[src/rtl/tau_pkg.sv]
// Shared definitions for the fetch path.
//   PC_W / IW       : default PC and instruction word widths
//   PCH_*           : pc_handle encodings understood by the pc register
//   fetch_state_t   : fetch sequencer states
package tau_pkg;

  localparam int PC_W = 24;
  localparam int IW   = 24;

  localparam logic [1:0] PCH_HOLD = 2'b00;
  localparam logic [1:0] PCH_INC  = 2'b01;
  localparam logic [1:0] PCH_LOAD = 2'b10;

  typedef enum logic [2:0] {
    ST_IDLE  = 3'd0,
    ST_REQ   = 3'd1,
    ST_WAIT  = 3'd2,
    ST_ISSUE = 3'd3,
    ST_HALT  = 3'd4
  } fetch_state_t;

endpackage

[src/rtl/fetch_ctrl.sv]
// Instruction-fetch sequencer.
// Fetches the word at pc_in from instruction memory, presents it to decode,
// then increments the PC on acceptance or loads a redirect target.
//
// Ports:
//   clk, rst_n              clock, async active-low reset
//   run                     level: keep fetching
//   pc_in                   current PC value
//   pc_handle, pc_target    PC control (00 hold, 01 inc, 10 load target)
//   imem_req/addr/gnt       memory request channel
//   imem_rvalid/rdata       memory response channel (one pulse per grant)
//   instr_valid/data/ready  decode channel
//   redirect_valid/addr     jump/branch taken from execute
//   halt                    presented instruction is HALT
//   busy, halted            status
//   dbg_state               current FSM state
//
// Handshakes: a transfer happens on any rising edge where valid (req) and
// ready (gnt) are both high; the initiator holds valid and its payload
// stable until that edge. imem_rvalid is a one-cycle pulse with no
// back-pressure.
module fetch_ctrl
  import tau_pkg::*;
#(
  parameter int PC_W = tau_pkg::PC_W,
  parameter int IW   = tau_pkg::IW
) (
  input  logic            clk,
  input  logic            rst_n,
  input  logic            run,
  input  logic [PC_W-1:0] pc_in,
  output logic [1:0]      pc_handle,
  output logic [PC_W-1:0] pc_target,
  output logic            imem_req,
  output logic [PC_W-1:0] imem_addr,
  input  logic            imem_gnt,
  input  logic            imem_rvalid,
  input  logic [IW-1:0]   imem_rdata,
  output logic            instr_valid,
  output logic [IW-1:0]   instr_data,
  input  logic            instr_ready,
  input  logic            redirect_valid,
  input  logic [PC_W-1:0] redirect_addr,
  input  logic            halt,
  output logic            busy,
  output logic            halted,
  output fetch_state_t    dbg_state
);

  fetch_state_t    state;
  logic            pending;
  logic [PC_W-1:0] pend_addr;

  // A response is still owed by memory when a redirect arrives in WAIT (or
  // together with a grant); the target is parked until that response is
  // drained so the stale word never reaches decode.
  always_ff @(posedge clk or negedge rst_n) begin
    if (!rst_n) begin
      state      <= ST_IDLE;
      pending    <= 1'b0;
      pend_addr  <= '0;
      instr_data <= '0;
    end else begin
      case (state)
        ST_IDLE: begin
          if (redirect_valid || run) state <= ST_REQ;
        end
        ST_REQ: begin
          if (imem_gnt) begin
            if (redirect_valid) begin
              pending   <= 1'b1;
              pend_addr <= redirect_addr;
            end
            state <= ST_WAIT;
          end
        end
        ST_WAIT: begin
          if (imem_rvalid) begin
            if (pending || redirect_valid) begin
              pending <= 1'b0;
              state   <= ST_REQ;
            end else begin
              instr_data <= imem_rdata;
              state      <= ST_ISSUE;
            end
          end else if (redirect_valid) begin
            pending   <= 1'b1;
            pend_addr <= redirect_addr;
          end
        end
        ST_ISSUE: begin
          if (redirect_valid)   state <= ST_REQ;
          else if (instr_ready) begin
            if (halt)           state <= ST_HALT;
            else if (run)       state <= ST_REQ;
            else                state <= ST_IDLE;
          end
        end
        ST_HALT: begin
          if (redirect_valid) state <= ST_REQ;
        end
        default: state <= ST_IDLE;
      endcase
    end
  end

  // PC control and request signals are decoded from state so the pc register
  // updates on the same edge that leaves ISSUE/WAIT. Everything is gated by
  // rst_n so outputs read 0 while reset is held.
  always_comb begin
    pc_handle   = PCH_HOLD;
    pc_target   = '0;
    imem_req    = 1'b0;
    imem_addr   = '0;
    instr_valid = 1'b0;
    if (rst_n) begin
      case (state)
        ST_IDLE, ST_HALT: begin
          if (redirect_valid) begin
            pc_handle = PCH_LOAD;
            pc_target = redirect_addr;
          end
        end
        ST_REQ: begin
          imem_req  = 1'b1;
          imem_addr = pc_in;
          // With a grant the redirect is deferred until the response drains.
          if (redirect_valid && !imem_gnt) begin
            pc_handle = PCH_LOAD;
            pc_target = redirect_addr;
          end
        end
        ST_WAIT: begin
          if (imem_rvalid && (pending || redirect_valid)) begin
            pc_handle = PCH_LOAD;
            pc_target = redirect_valid ? redirect_addr : pend_addr;
          end
        end
        ST_ISSUE: begin
          if (redirect_valid) begin
            pc_handle = PCH_LOAD;
            pc_target = redirect_addr;
          end else begin
            instr_valid = 1'b1;
            if (instr_ready) pc_handle = PCH_INC;
          end
        end
        default: ;
      endcase
    end
  end

  assign busy      = (state == ST_REQ) || (state == ST_WAIT) || (state == ST_ISSUE);
  assign halted    = (state == ST_HALT);
  assign dbg_state = state;

endmodule

[config.mk]
export PLATFORM = ihp-sg13g2
export DESIGN_NAME = fetch_ctrl
export DESIGN_NICKNAME = d
export VERILOG_FILES = /design/src/rtl/tau_pkg.sv /design/src/rtl/fetch_ctrl.sv
export SDC_FILE = /design/constraint.sdc
export NUM_CORES = 1
export LEC_CHECK = 0
export ABC_CLOCK_PERIOD_IN_PS = 1800
export BUFFER_PORTS_ARGS = -buffer_cell sg13g2_buf_4
export CAP_MARGIN = 10
export CELL_PAD_IN_SITES_DETAIL_PLACEMENT = 0
export CELL_PAD_IN_SITES_GLOBAL_PLACEMENT = 1
export CORE_MARGIN = 20
export CORE_UTILIZATION = 36
export CTS_CLUSTER_DIAMETER = 40
export DETAILED_ROUTE_END_ITERATION = 8
export PLACE_DENSITY_LB_ADDON = 0.1
export SYNTH_ARGS = -nofsm -noshare
export SYNTH_HDL_FRONTEND = slang
export SYNTH_SLANG_ARGS = --single-unit
[constraint.sdc]
create_clock -name clk -period 1.8 [get_ports clk]
set_input_delay 0.54 -clock clk [delete_from_list [all_inputs] [get_ports clk]]
set_output_delay 0.54 -clock clk [all_outputs]
set_load 0.01 [all_outputs]
# Word-level counts from Yosys, hierarchy flattened
# Index checks and enable logic that the tools add are counted.
# op_classes
n_eq_ne	11
muxes	38
n_bitwise	1
reduce_logical	15
# op_table
operator	count
$mux 24	9
$pmux 24 s3	1
$pmux 24 s2	1
$mux 3	7
$pmux 3 s5	1
$mux 2	6
$mux 1	11
$ne 2x2->1 const B	5
$reduce_and 3->1	3
$pmux 2 s4	1
$eq 3x2->1 const B	2
$ne 3x3->1 const B	2
$reduce_and 5->1	1
$logic_or 1x1->1	4
$eq 3x1->1 const B	1
$eq 3x3->1 const B	1
$logic_not 3->1	1
$reduce_or 3->1	1
$logic_and 1x1->1	2
$pmux 1 s2	1
$reduce_bool 2->1	1
$reduce_or 2->1	1
$logic_not 1->1	1
$not 1->1	1
# totals
ff_bits	52
input_bits	80
out_inout_bits	81
wordCells	69

# Logic depth before layout (Yosys ltp)
# Gate-level depths: netlist of the first run.
# depth
depth_word	5
mapped_depth	7

# Worst setup path before layout of the first run
# OpenSTA, ideal clock, no wires.
# synth_timing
path_type	input-to-output
from	input redirect_valid
to	output pc_target[10]
arrival_ns	1.165
t_required_ns	1.260
slack_ns	0.095
cell_stages	6
n_path_buf	2
cell_sequence	nor2b_1 -> and4_1 -> buf_2 -> buf_2 -> nand2_1 -> a21oi_1
# synth_via
elab_chain_len	5
# synth_rtl
element	line	rtl
start: declaration	fetch_ctrl.sv:42	input logic redirect_valid,
$logic_or 1x1->1	fetch_ctrl.sv:134	if (imem_rvalid && (pending || redirect_valid)) begin
$logic_and 1x1->1	fetch_ctrl.sv:134	
$mux 24	fetch_ctrl.sv:134	
$pmux 24 s3 *	fetch_ctrl.sv:117	case (state)
$mux 24 *	fetch_ctrl.sv:116	if (rst_n) begin
end: declaration	fetch_ctrl.sv:33	output logic [PC_W-1:0] pc_target,
# Mark *: on every way between the ends. The rest lies on a longest branch, timed or not.

# Worst setup path after layout of the first run
# layout_timing
from	input imem_gnt
to	output pc_target[0]
# layout_via
elab_chain_len	5
# layout_rtl
element	line	rtl
start: declaration	fetch_ctrl.sv:36	input logic imem_gnt,
$logic_not 1->1	fetch_ctrl.sv:128	if (redirect_valid && !imem_gnt) begin
$logic_and 1x1->1	fetch_ctrl.sv:128	
$mux 24	fetch_ctrl.sv:128	
$pmux 24 s3	fetch_ctrl.sv:117	
$mux 24	fetch_ctrl.sv:116	
# No other way between the ends.

==> metrics.csv, run 1 <==
stage,metric,value,unit
status,outcome,"complete, but fails checks",
status,failing checks,negative setup slack,
placement,Placed Area,7500,µm²
floorplan,full die area,24700,µm²
sta,Setup TNS,-1.03,ns
detailed_routing,DRC viols,0,
synth,"Seq/Total Area, Yosys",51.5,%
sta,"Min Clock Period, post-route",1.86,ns
sta,max-fanout violation count,0,
layout,ratio of cells with drive above 1 in the final layout,43.0,%
setup_path,WP data arrival,1.32,ns
power,pwr/cell area,573,nW/µm²
job,Max Cap Violations,0,
layout,Diodes inserted,0,
floorplan,Die Y,157,µm
synth,Synth cell types,23,
layout,P&R area growth vs syn,60.5,%
sta,"Hold Vio Cnt, Final",0,
clocking,CTS tree,done,
sta,fin. max-slew vios,0,
floorplan,Initial Utilization,37.4,%
setup_path,Max Fanout on Critical Path,8,
clocking,TritonCTS Buffers,9,
clocking,clock-pin transition on the worst setup and hold timing paths,0.05,ns
synth,Mean Syn Cell Area,18.4,µm²
global_route,total congestion overflow,0,
floorplan,total core area,13200,µm²
floorplan,# rows,30,
power,switching share of total power,23.0,%
clocking,H-tree lvl count,3,
worst_hold_path,Hold Path Class,reg2reg,
clocking,CTS hold repair buffers,0,
power,switching power,1.05,mW
sta,post-route setup slack,-0.0601,ns
synth,Mapped Nets,349,
layout,"Design Area, Final",7940,µm²
detailed_routing,WL per Instance,28.0,µm
global_route,largest net degree at the start of global routing,9,
layout,Layout Cells excl Fill,481,
sta,Slew Limit Headroom,90.3,%
global_route,first-pass GRT wire length,19.9,mm
global_route,Total GRT Usage,7.25,%
detailed_routing,Avg Vias per Cell,5.25,
sta,fmax,538,MHz
synth,"area leader, netlist",dfrbpq_1,
synth,Synth Register Bits,52,
detailed_routing,Total Wirelength,13.5,mm
detailed_routing,first-iteration detailed-routing DRC count,86,
clocking,CTS root buffer,buf_4,
placement,port bufs,160,
synth,cell area after synthesis,4940,µm²
clocking,clock sinks,52,
global_route,vias in the first global route,2854,
setup_path,crit path capture type,output pin,
power,combinational group share of total power,36.2,%
sta,worst slew pin tran,0.244,ns
placement,Placer Congestion,0.496,
global_route,initial antenna violation count,0,
power,part of the power in the clock network,9.6,%
synth,YS warnings,1,
placement,Placed Cells incl. Taps,455,
detailed_routing,via count,2523,
placement,Post-DP HPWL,11.3,mm
floorplan,Tap Count,0,
layout,"Core Util, Final",60.0,%
power,Sequential Power Share,54.2,%
sta,RSZ-0062 raised after global routing,true,
floorplan,num ports,161,
detailed_routing,Detail Route Antenna Nets,0,
sta,Final period util,103,%
power,internal power,3.50,mW
synth,share of the synthesized area in the top cell type,51.5,%
synth,Gate Count Post-Synth,269,
power,overall power,4.55,mW
floorplan,Die Wd,157,µm
sta,worst hold slack,0.321,ns
power,peak supply drop,7110,µV
sta,Layout Skew,0.00312,ns
layout,fin nets,559,
placement,post-place setup slack,-0.0931,ns
clocking,clk buf depth,2,
sta,Final setup violation count,24,
detailed_routing,DR pass1 iterations,4,
setup_path,Critical Path RT,1.26,ns
setup_path,Startpoint Class,primary input,
clocking,Clock Latency Late Sink,0.22,ns
synth,synth top area cells,"dfrbpq_1, mux2_1, nand3_1, a21oi_1, and2_1",
setup_path,critical path class,in2out,
power,Leak Pwr,401,nW
## cell usage after synthesis
master / n
nor2b_2: 1
o21ai_1: 5
nand2b_1: 2
nand2_1: 29
a22oi_1: 3
nor2_2: 1
and4_1: 1
buf_2: 7
buf_8: 3
mux2_1: 48
nand4_1: 2
inv_1: 8
buf_1: 7
nor2_1: 7
nor2b_1: 3
dfrbpq_1: 52
nand3_1: 29
a221oi_1: 1
buf_4: 5
and2_1: 26
nand3b_1: 1
nor3_1: 1
a21oi_1: 27
## cell usage in the layout (no fill, tap or decap), types with 2 or more instances in the layout
cell      Yosys  layout
nand3_1      29      29
mux2_1       48      48
buf_8         3      15
a21oi_2       0       4
inv_1         8      11
nor2b_1       3       2
a21oi_1      27      23
nor2b_2       1       2
nor2_2        1       3
buf_1         7      35
and2_1       26      26
o21ai_1       5       5
nand4_1       2       2
nand2_1      29      29
dfrbpq_1     52      51
nor2_1        7       5
buf_2         7      12
nand2b_1      2       2
buf_4         5     167
a22oi_1       3       3
## timing repair
item / in CTS / in global routing
setup buffers: 5 / 8
setup endpoints to repair: 27 / 46
gates cloned: 0 / 0
resized for setup: 10 / 16
pin swaps: 28 / 29
## power by group through the flow
stage | Combinational [mW] | Sequential, mW | Clock [mW]
finish | 1.64 | 2.46 | 0.438
global route | 1.77 | 2.50 | 0.498
CTS | 1.60 | 2.47 | 0.454
detailed placement | 1.56 | 2.48 | 0
global placement | 1.54 | 2.48 | 0
floorplan | 0.723 | 2.48 | 0
## final cells by class
cell class              instances  area (µm²)
multi-input cells             187        2130
fillers                       711        5290
inverters                       8        49.0
clock buffers                   9         131
repair buffers                221        3060
clock inverters                 4        21.8
flip-flops and latches         52        2550
## logic make-up after synthesis
logic type	after synthesis	share of synthesized area, %
buffers and inverters	30	6.09
flip-flops	52	51.5
AO/OA/AOI/OAI	36	6.82
AND/OR/NAND/NOR	103	17.9
multiplexers	48	17.6
## layer usage
| metal | wire length (µm) | global-route usage, % | part of all wire [%] | vias to the layer above |
|---|---|---|---|---|
| Metal5 | 0 | 0 | 0 | - |
| Metal4 | 98 | 0 | 0.73 | 0 |
| Metal3 | 5360 | 10.9 | 40 | 22 |
| Metal2 | 8010 | 19.1 | 59 | 1117 |
| Metal1 | - | - | - | 1384 |
## sequential cells by signal, indices dropped and copies added, names as in the netlist
| signal | flops |
|---|---|
| instr_data | 24 |
| pending | 1 |
| pend_addr | 24 |
| dbg_state | 3 |
## path summary, 6_finish.rpt
| kind | startpoint | to | slack (ns) | cells past startpoint |
|---|---|---|---|---|
| min | pend_addr[23] | pend_addr[23] | 0.32 | 1 |
| max | imem_gnt | pc_target[0] | -0.06 | 7 |
| max reg2reg | dbg_state[0] | pend_addr[12] | 0.47 | 7 |
| min in group asynchronous | rst_n | pend_addr[22] | 0.64 | 2 |
| max in group asynchronous | rst_n | instr_data[9] | 0.30 | 6 |
| min reg2reg | pend_addr[23] | pend_addr[23] | 0.32 | 1 |
## worst max-delay path, stage by stage
cell and delay (ns):
buf_16 0.06, a221oi_1 0.20, buf_2 0.16, buf_8 0.09
nand3_1 0.08, a21oi_1 0.08, buf_4 0.12
Note: power is estimated with default switching activity, not from simulation.
==> run 2: changes to the inputs <==
--- a/config.mk
+++ b/config.mk
@@ -15,6 +15,8 @@
 export CTS_CLUSTER_DIAMETER = 40
 export DETAILED_ROUTE_END_ITERATION = 8
 export PLACE_DENSITY_LB_ADDON = 0.1
+export SETUP_SLACK_MARGIN = 0.1
 export SYNTH_ARGS = -nofsm -noshare
 export SYNTH_HDL_FRONTEND = slang
 export SYNTH_SLANG_ARGS = --single-unit
+export TNS_END_PERCENT = 1
==> run 2 against run 1 <==
  * The run still ends with negative setup slack unresolved
  * Cell area grew 0.32%
  * Flip-flop and latch count is the same
  * Utilization grew 0.19 points
  * Clock-buffer cell count is the same
  * Combinational power is essentially flat
  * Cell count is the same
  * Worst hold slack gained 0.00069 ns
  * Non-clock buffer count is the same
  * Global-route usage grew 0.28 points
  * Via count grew 1.3%
  * Critical path depth is the same
  * Largest power group unchanged
==> metrics.csv, run 2 (same netlist as run 1, synthesis figures left out) <==
stage,metric,value,unit
status,outcome,"complete, but fails checks",
status,failing checks,negative setup slack,
sta,"Min Clock Period, post-route",1.86,ns
layout,P&R area growth vs syn,61.0,%
setup_path,RR Endpoint,pend_addr[8],
setup_path,crit-path max cell delay,0.17,ns
global_route,initial antenna violation count,0,
worst_hold_path,Hold Path Class,reg2reg,
setup_path,Startpoint Class,primary input,
clocking,clock-pin transition on the worst setup and hold timing paths,0.05,ns
placement,port bufs,160,
floorplan,Die Y,157,µm
sta,fin. max-slew vios,0,
setup_path,critical path class,in2out,
sta,"Hold Vio Cnt, Final",0,
setup_path,WP data arrival,1.32,ns
layout,Layout Cells excl Fill,481,
clocking,CTS hold repair buffers,0,
layout,"commonest cells after routing, fill and taps aside","buf_4, dfrbpq_1, mux2_1, buf_1, nand3_1",
floorplan,Die Wd,157,µm
sta,Final period util,103,%
sta,RSZ-0062 raised after global routing,true,
global_route,first-pass GRT wire length,20.4,mm
setup_path,Worst Reg2Reg Path Length in Cells,7,
floorplan,num ports,161,
power,pwr/cell area,569,nW/µm²
detailed_routing,DRC viols,0,
sta,max-fanout violation count,0,
placement,Post-DP HPWL,11.7,mm
clocking,CTS root buffer,buf_4,
sta,worst hold slack,0.321,ns
floorplan,Tap Count,0,
placement,Placer Congestion,0.550,
global_route,vias in the first global route,2860,
placement,Placed Cells incl. Taps,464,
clocking,H-tree lvl count,3,
floorplan,total core area,13200,µm²
sta,Layout Skew,0.00436,ns
clocking,clk buf depth,2,
setup_path,CP most frequent cell,buf_8,
detailed_routing,Detail Route Antenna Nets,0,
layout,Diodes inserted,0,
floorplan,# rows,30,
detailed_routing,WL per Instance,28.4,µm
global_route,largest net degree at the start of global routing,9,
power,peak supply drop,10400,µV
clocking,TritonCTS Buffers,9,
worst_hold_path,hold path depth,1,
setup_path,crit path capture type,output pin,
global_route,Total GRT Usage,7.53,%
clocking,Clock Latency Late Sink,0.23,ns
detailed_routing,Total Wirelength,13.7,mm
clocking,clock sinks,52,
worst_hold_path,Hold Path Sink,pend_addr[19],
detailed_routing,DR pass1 iterations,4,
setup_path,Reg2Reg Setup Slack,0.50,ns
sta,Final setup violation count,23,
sta,fmax,538,MHz
floorplan,full die area,24700,µm²
clocking,CTS tree,done,
global_route,total congestion overflow,0,
detailed_routing,first-iteration detailed-routing DRC count,110,
detailed_routing,Avg Vias per Cell,5.31,
setup_path,Max Fanout on Critical Path,8,
layout,"most common cell after layout, fill and taps aside",buf_4,
layout,fin nets,559,
layout,ratio of cells with drive above 1 in the final layout,46.2,%
detailed_routing,via count,2555,
setup_path,worst path cell trace,buf_16 -> a221oi_1 -> buf_2 -> buf_8 -> nand3_1 -> a21oi_2 -> buf_8,
worst_hold_path,HP Start,pend_addr[19],
sta,Slew Limit Headroom,88.0,%
job,Max Cap Violations,0,
setup_path,R2R Path Start,dbg_state[0],
setup_path,Critical Path Slowest Stage Cell,a221oi_1,
setup_path,Critical Path RT,1.26,ns
sta,post-route setup slack,-0.0576,ns
floorplan,Initial Utilization,37.4,%
power,Leak Pwr,402,nW
sta,worst slew pin tran,0.300,ns
-- run 2: final cells by class --
class                   count  area [µm²]
clock buffers               9         131
repair buffers            221        3020
flip-flops and latches     52        2550
fillers                   705        5270
clock inverters             4        21.8
multi-input cells         187        2190
inverters                   8        45.4
-- run 2: routing by layer --
layer	GRT usage [%]	wire length [µm]
Metal2	19.2	7640
Metal3	11.7	5940
Metal4	0	94
Metal5	0	0
-- run 2: critical path, delay by kind of cell --
family / cells / cell delay (ns)
AOI/OAI and AO/OA: 2 / 0.27
and+or+nand+nor: 1 / 0.10
buffers and inverters: 4 / 0.40
-- run 2: worst max path at each step --
stage                         from  depth (start not counted)             to
floorplan           redirect_valid                          6  pc_target[11]
global placement       imem_rvalid                          8   pc_target[3]
detailed placement     imem_rvalid                          8   pc_target[3]
CTS                       imem_gnt                          7   pc_target[3]
global route              imem_gnt                          7  pc_target[16]
finish                    imem_gnt                          7  pc_target[16]
-- run 2: timing repair --
action	4_1_cts	5_1_grt
resized for setup	22	14
pin swaps	17	22
endpoints found under the setup margin	45	50
setup buffers	3	1
-- run 2: stage by stage --
stage          setup slack, ns  util [%]  area [µm²]  power [mW]  setup TNS [ns]
2_1_floorplan           0.0954         -        4950        3.21               0
3_3_place_gp           -0.0762      57.3        7580        4.04           -1.02
3_5_place_dp           -0.0900      57.3        7580        4.07           -1.28
4_1_cts                -0.0573      59.6        7880        4.57          -0.937
5_1_grt                 -0.123      60.2        7960        4.77           -2.13
6_report               -0.0576      60.2        7960        4.53          -0.708
-- run 2: power by group --
group          internal, mW  switching [mW]
clock network         0.191           0.244
logic                  1.02           0.616
registers              2.28           0.182
==> run 3: changes to the inputs <==
--- a/config.mk
+++ b/config.mk
@@ -10,7 +10,7 @@
 export CAP_MARGIN = 10
 export CELL_PAD_IN_SITES_DETAIL_PLACEMENT = 0
 export CELL_PAD_IN_SITES_GLOBAL_PLACEMENT = 1
-export CORE_MARGIN = 20
+export CORE_MARGIN = 22
 export CORE_UTILIZATION = 36
 export CTS_CLUSTER_DIAMETER = 40
 export DETAILED_ROUTE_END_ITERATION = 8
==> run 3 against run 2 <==
  * The run still ends with negative setup slack unresolved
  * Cell count is 1.5% lower
  * Combinational power is 2% higher
  * Sequential power hardly changed
  * Utilization is 0.069 points higher
  * Sequential share of layout area hardly changed
  * Non-clock buffer count is 7 lower
  * Die area is 5.2% higher
  * Flip-flop and latch count stayed put
  * Worst hold slack hardly changed
  * Wire length is 0.91% higher
  * Via count is 0.27% higher
  * Global-route usage is 0.51 points lower
==> metrics.csv, run 3 (same netlist as run 1, synthesis figures left out) <==
stage,metric,value,unit
sta,Final period util,106,%
clocking,clock sinks,52,
clocking,H-tree lvl count,3,
floorplan,Tap Count,0,
worst_hold_path,Hold Path Class,reg2reg,
floorplan,total core area,13200,µm²
floorplan,Initial Utilization,37.4,%
setup_path,crit path capture type,output pin,
sta,Layout Skew,0.00482,ns
layout,# fillers,716,
sta,max-fanout violation count,0,
floorplan,Die Wd,161,µm
detailed_routing,WL per Instance,29.1,µm
global_route,largest net degree at the start of global routing,9,
layout,ratio of cells with drive above 1 in the final layout,43.9,%
clocking,CTS hold repair buffers,0,
detailed_routing,Detail Route Antenna Nets,0,
detailed_routing,Avg Vias per Cell,5.41,
status,failing checks,negative setup slack,
placement,Post-DP HPWL,11.6,mm
setup_path,Critical Path RT,1.26,ns
job,Max Cap Violations,0,
floorplan,num ports,161,
floorplan,Die Y,161,µm
sta,worst slew pin tran,0.312,ns
layout,fin nets,552,
setup_path,worst path cell trace,buf_16 -> a221oi_1 -> buf_4 -> buf_1 -> nand3_1 -> a21oi_1 -> buf_4,
sta,Slew Limit Headroom,87.5,%
setup_path,Critical Path Slowest Stage Cell,a221oi_1,
detailed_routing,first-iteration detailed-routing DRC count,92,
power,pwr/cell area,573,nW/µm²
status,outcome,"complete, but fails checks",
layout,P&R area growth vs syn,61.2,%
detailed_routing,Total Wirelength,13.8,mm
layout,"Design Area, Final",7970,µm²
clocking,CTS root buffer,buf_4,
setup_path,crit-path max cell delay,0.19,ns
detailed_routing,via count,2562,
setup_path,R2R Path Start,dbg_state[0],
power,part of the power in the clock network,9.6,%
layout,"commonest cells after routing, fill and taps aside","buf_4, dfrbpq_1, mux2_1, buf_1, nand3_1",
power,combinational group share of total power,36.5,%
setup_path,Max Fanout on Critical Path,6,
global_route,initial antenna violation count,0,
floorplan,full die area,26000,µm²
power,peak supply drop,6270,µV
placement,Placer Congestion,0.550,
layout,"most common cell after layout, fill and taps aside",buf_4,
layout,register area,2550,µm²
sta,"Hold Vio Cnt, Final",0,
layout,Layout Cells excl Fill,474,
layout,Diodes inserted,0,
power,switching power,1.05,mW
clocking,Clock Latency Late Sink,0.23,ns
detailed_routing,DRC viols,0,
global_route,first-pass GRT wire length,20.0,mm
global_route,vias in the first global route,2749,
sta,RSZ-0062 raised after global routing,true,
layout,"Core Util, Final",60.3,%
sta,post-route setup slack,-0.103,ns
power,Sequential Power Share,53.9,%
layout,Multi-input gate area,2160,µm²
clocking,TritonCTS Buffers,9,
power,switching share of total power,23.0,%
setup_path,RR Endpoint,pend_addr[4],
global_route,total congestion overflow,0,
setup_path,critical path class,in2out,
setup_path,WP data arrival,1.36,ns
setup_path,Reg2Reg Setup Slack,0.48,ns
floorplan,# rows,30,
clocking,clock-pin transition on the worst setup and hold timing paths,0.05,ns
sta,"Min Clock Period, post-route",1.90,ns
setup_path,CP Capture Point,pc_target[9],
sta,fmax,525,MHz
detailed_routing,DR pass1 iterations,4,
setup_path,CP Depth,7,
sta,fin. max-slew vios,0,
setup_path,crit path buf inv count,4,
power,Leak Pwr,401,nW
placement,Placed Cells incl. Taps,454,
setup_path,crit path from,imem_gnt,
setup_path,crit-path leading delay family,buffers and inverters,
power,internal power,3.52,mW
clocking,CTS tree,done,
setup_path,Startpoint Class,primary input,
sta,Final setup violation count,21,
clocking,clk buf depth,2,
global_route,Total GRT Usage,7.02,%
setup_path,CP most frequent cell,buf_4,
sta,Setup TNS,-1.38,ns
placement,Placed Area,7500,µm²
placement,port bufs,160,
setup_path,Worst Reg2Reg Path Length in Cells,9,
[run 3: cell types whose count changed in the layout (fill, tap and decap cells not counted)]
cell,before,now
nand2_2,4,1
a21oi_1,14,17
buf_8,14,21
buf_1,32,33
nand2_1,25,28
buf_2,20,5
a21oi_2,13,10
[run 3: worst reg2reg max path, stage by stage, from the launching register on]
cell and delay (ns):
dfrbpq_2 0.21, buf_8 0.09, nor2_2 0.07, buf_1 0.08, buf_1 0.07, a22oi_1 0.07, nand3b_1 0.16, buf_4 0.14
buf_2 0.15, mux2_1 0.16
[run 3: per-stage QoR]
stage | worst slack [ns] | hold slack [ns] | power (mW)
4_1_cts | -0.0788 | 0.325 | 4.54
2_1_floorplan | 0.0954 | 0.298 | 3.21
5_1_grt | -0.150 | 0.330 | 4.78
6_report | -0.103 | 0.321 | 4.57
3_5_place_dp | -0.101 | 0.310 | 4.03
3_3_place_gp | -0.120 | 0.309 | 4.01
[run 3: power by group through the flow]
| stage | Combinational [mW] | Clock [mW] | Sequential, mW |
|---|---|---|---|
| finish | 1.67 | 0.437 | 2.46 |
| global route | 1.79 | 0.491 | 2.50 |
| CTS | 1.62 | 0.450 | 2.47 |
| detailed placement | 1.55 | 0 | 2.48 |
| global placement | 1.53 | 0 | 2.48 |
| floorplan | 0.724 | 0 | 2.48 |
[run 3: area by class of cell]
cell class / instances / share of cell area [%]
Clock buffer: 9 / 1.64
Timing Repair Buffer: 214 / 38.4
Multi-Input combinational cell: 187 / 27.1
Inverter: 8 / 0.569
Sequential cell: 52 / 32.0
Clock inverter: 4 / 0.273
[run 3: repair_timing]
action / CTS / global route
setup buffers: 2 / 5
gates resized for setup: 22 / 13
pin swaps: 7 / 10
setup endpoints to repair: 46 / 50
[run 3: worst min-delay path by stage]
stage / start / to / cells after the start
6_report: pend_addr[23] / pend_addr[23] / 1
5_1_grt: pend_addr[2] / pend_addr[2] / 1
4_1_cts: pend_addr[22] / pend_addr[22] / 1
3_5_place_dp: pend_addr[2] / pend_addr[2] / 1
3_3_place_gp: pend_addr[0] / pend_addr[0] / 1
2_1_floorplan: pending / pending / 2
[run 3: per-layer routing]
| metal | vias to the layer above | wire [µm] | global-route usage (%) |
|---|---|---|---|
| Metal4 | 0 | 200 | 0 |
| Metal3 | 40 | 5880 | 11.0 |
| Metal5 | - | 0 | 0 |
| Metal1 | 1370 | - | - |
| Metal2 | 1152 | 7720 | 17.9 |
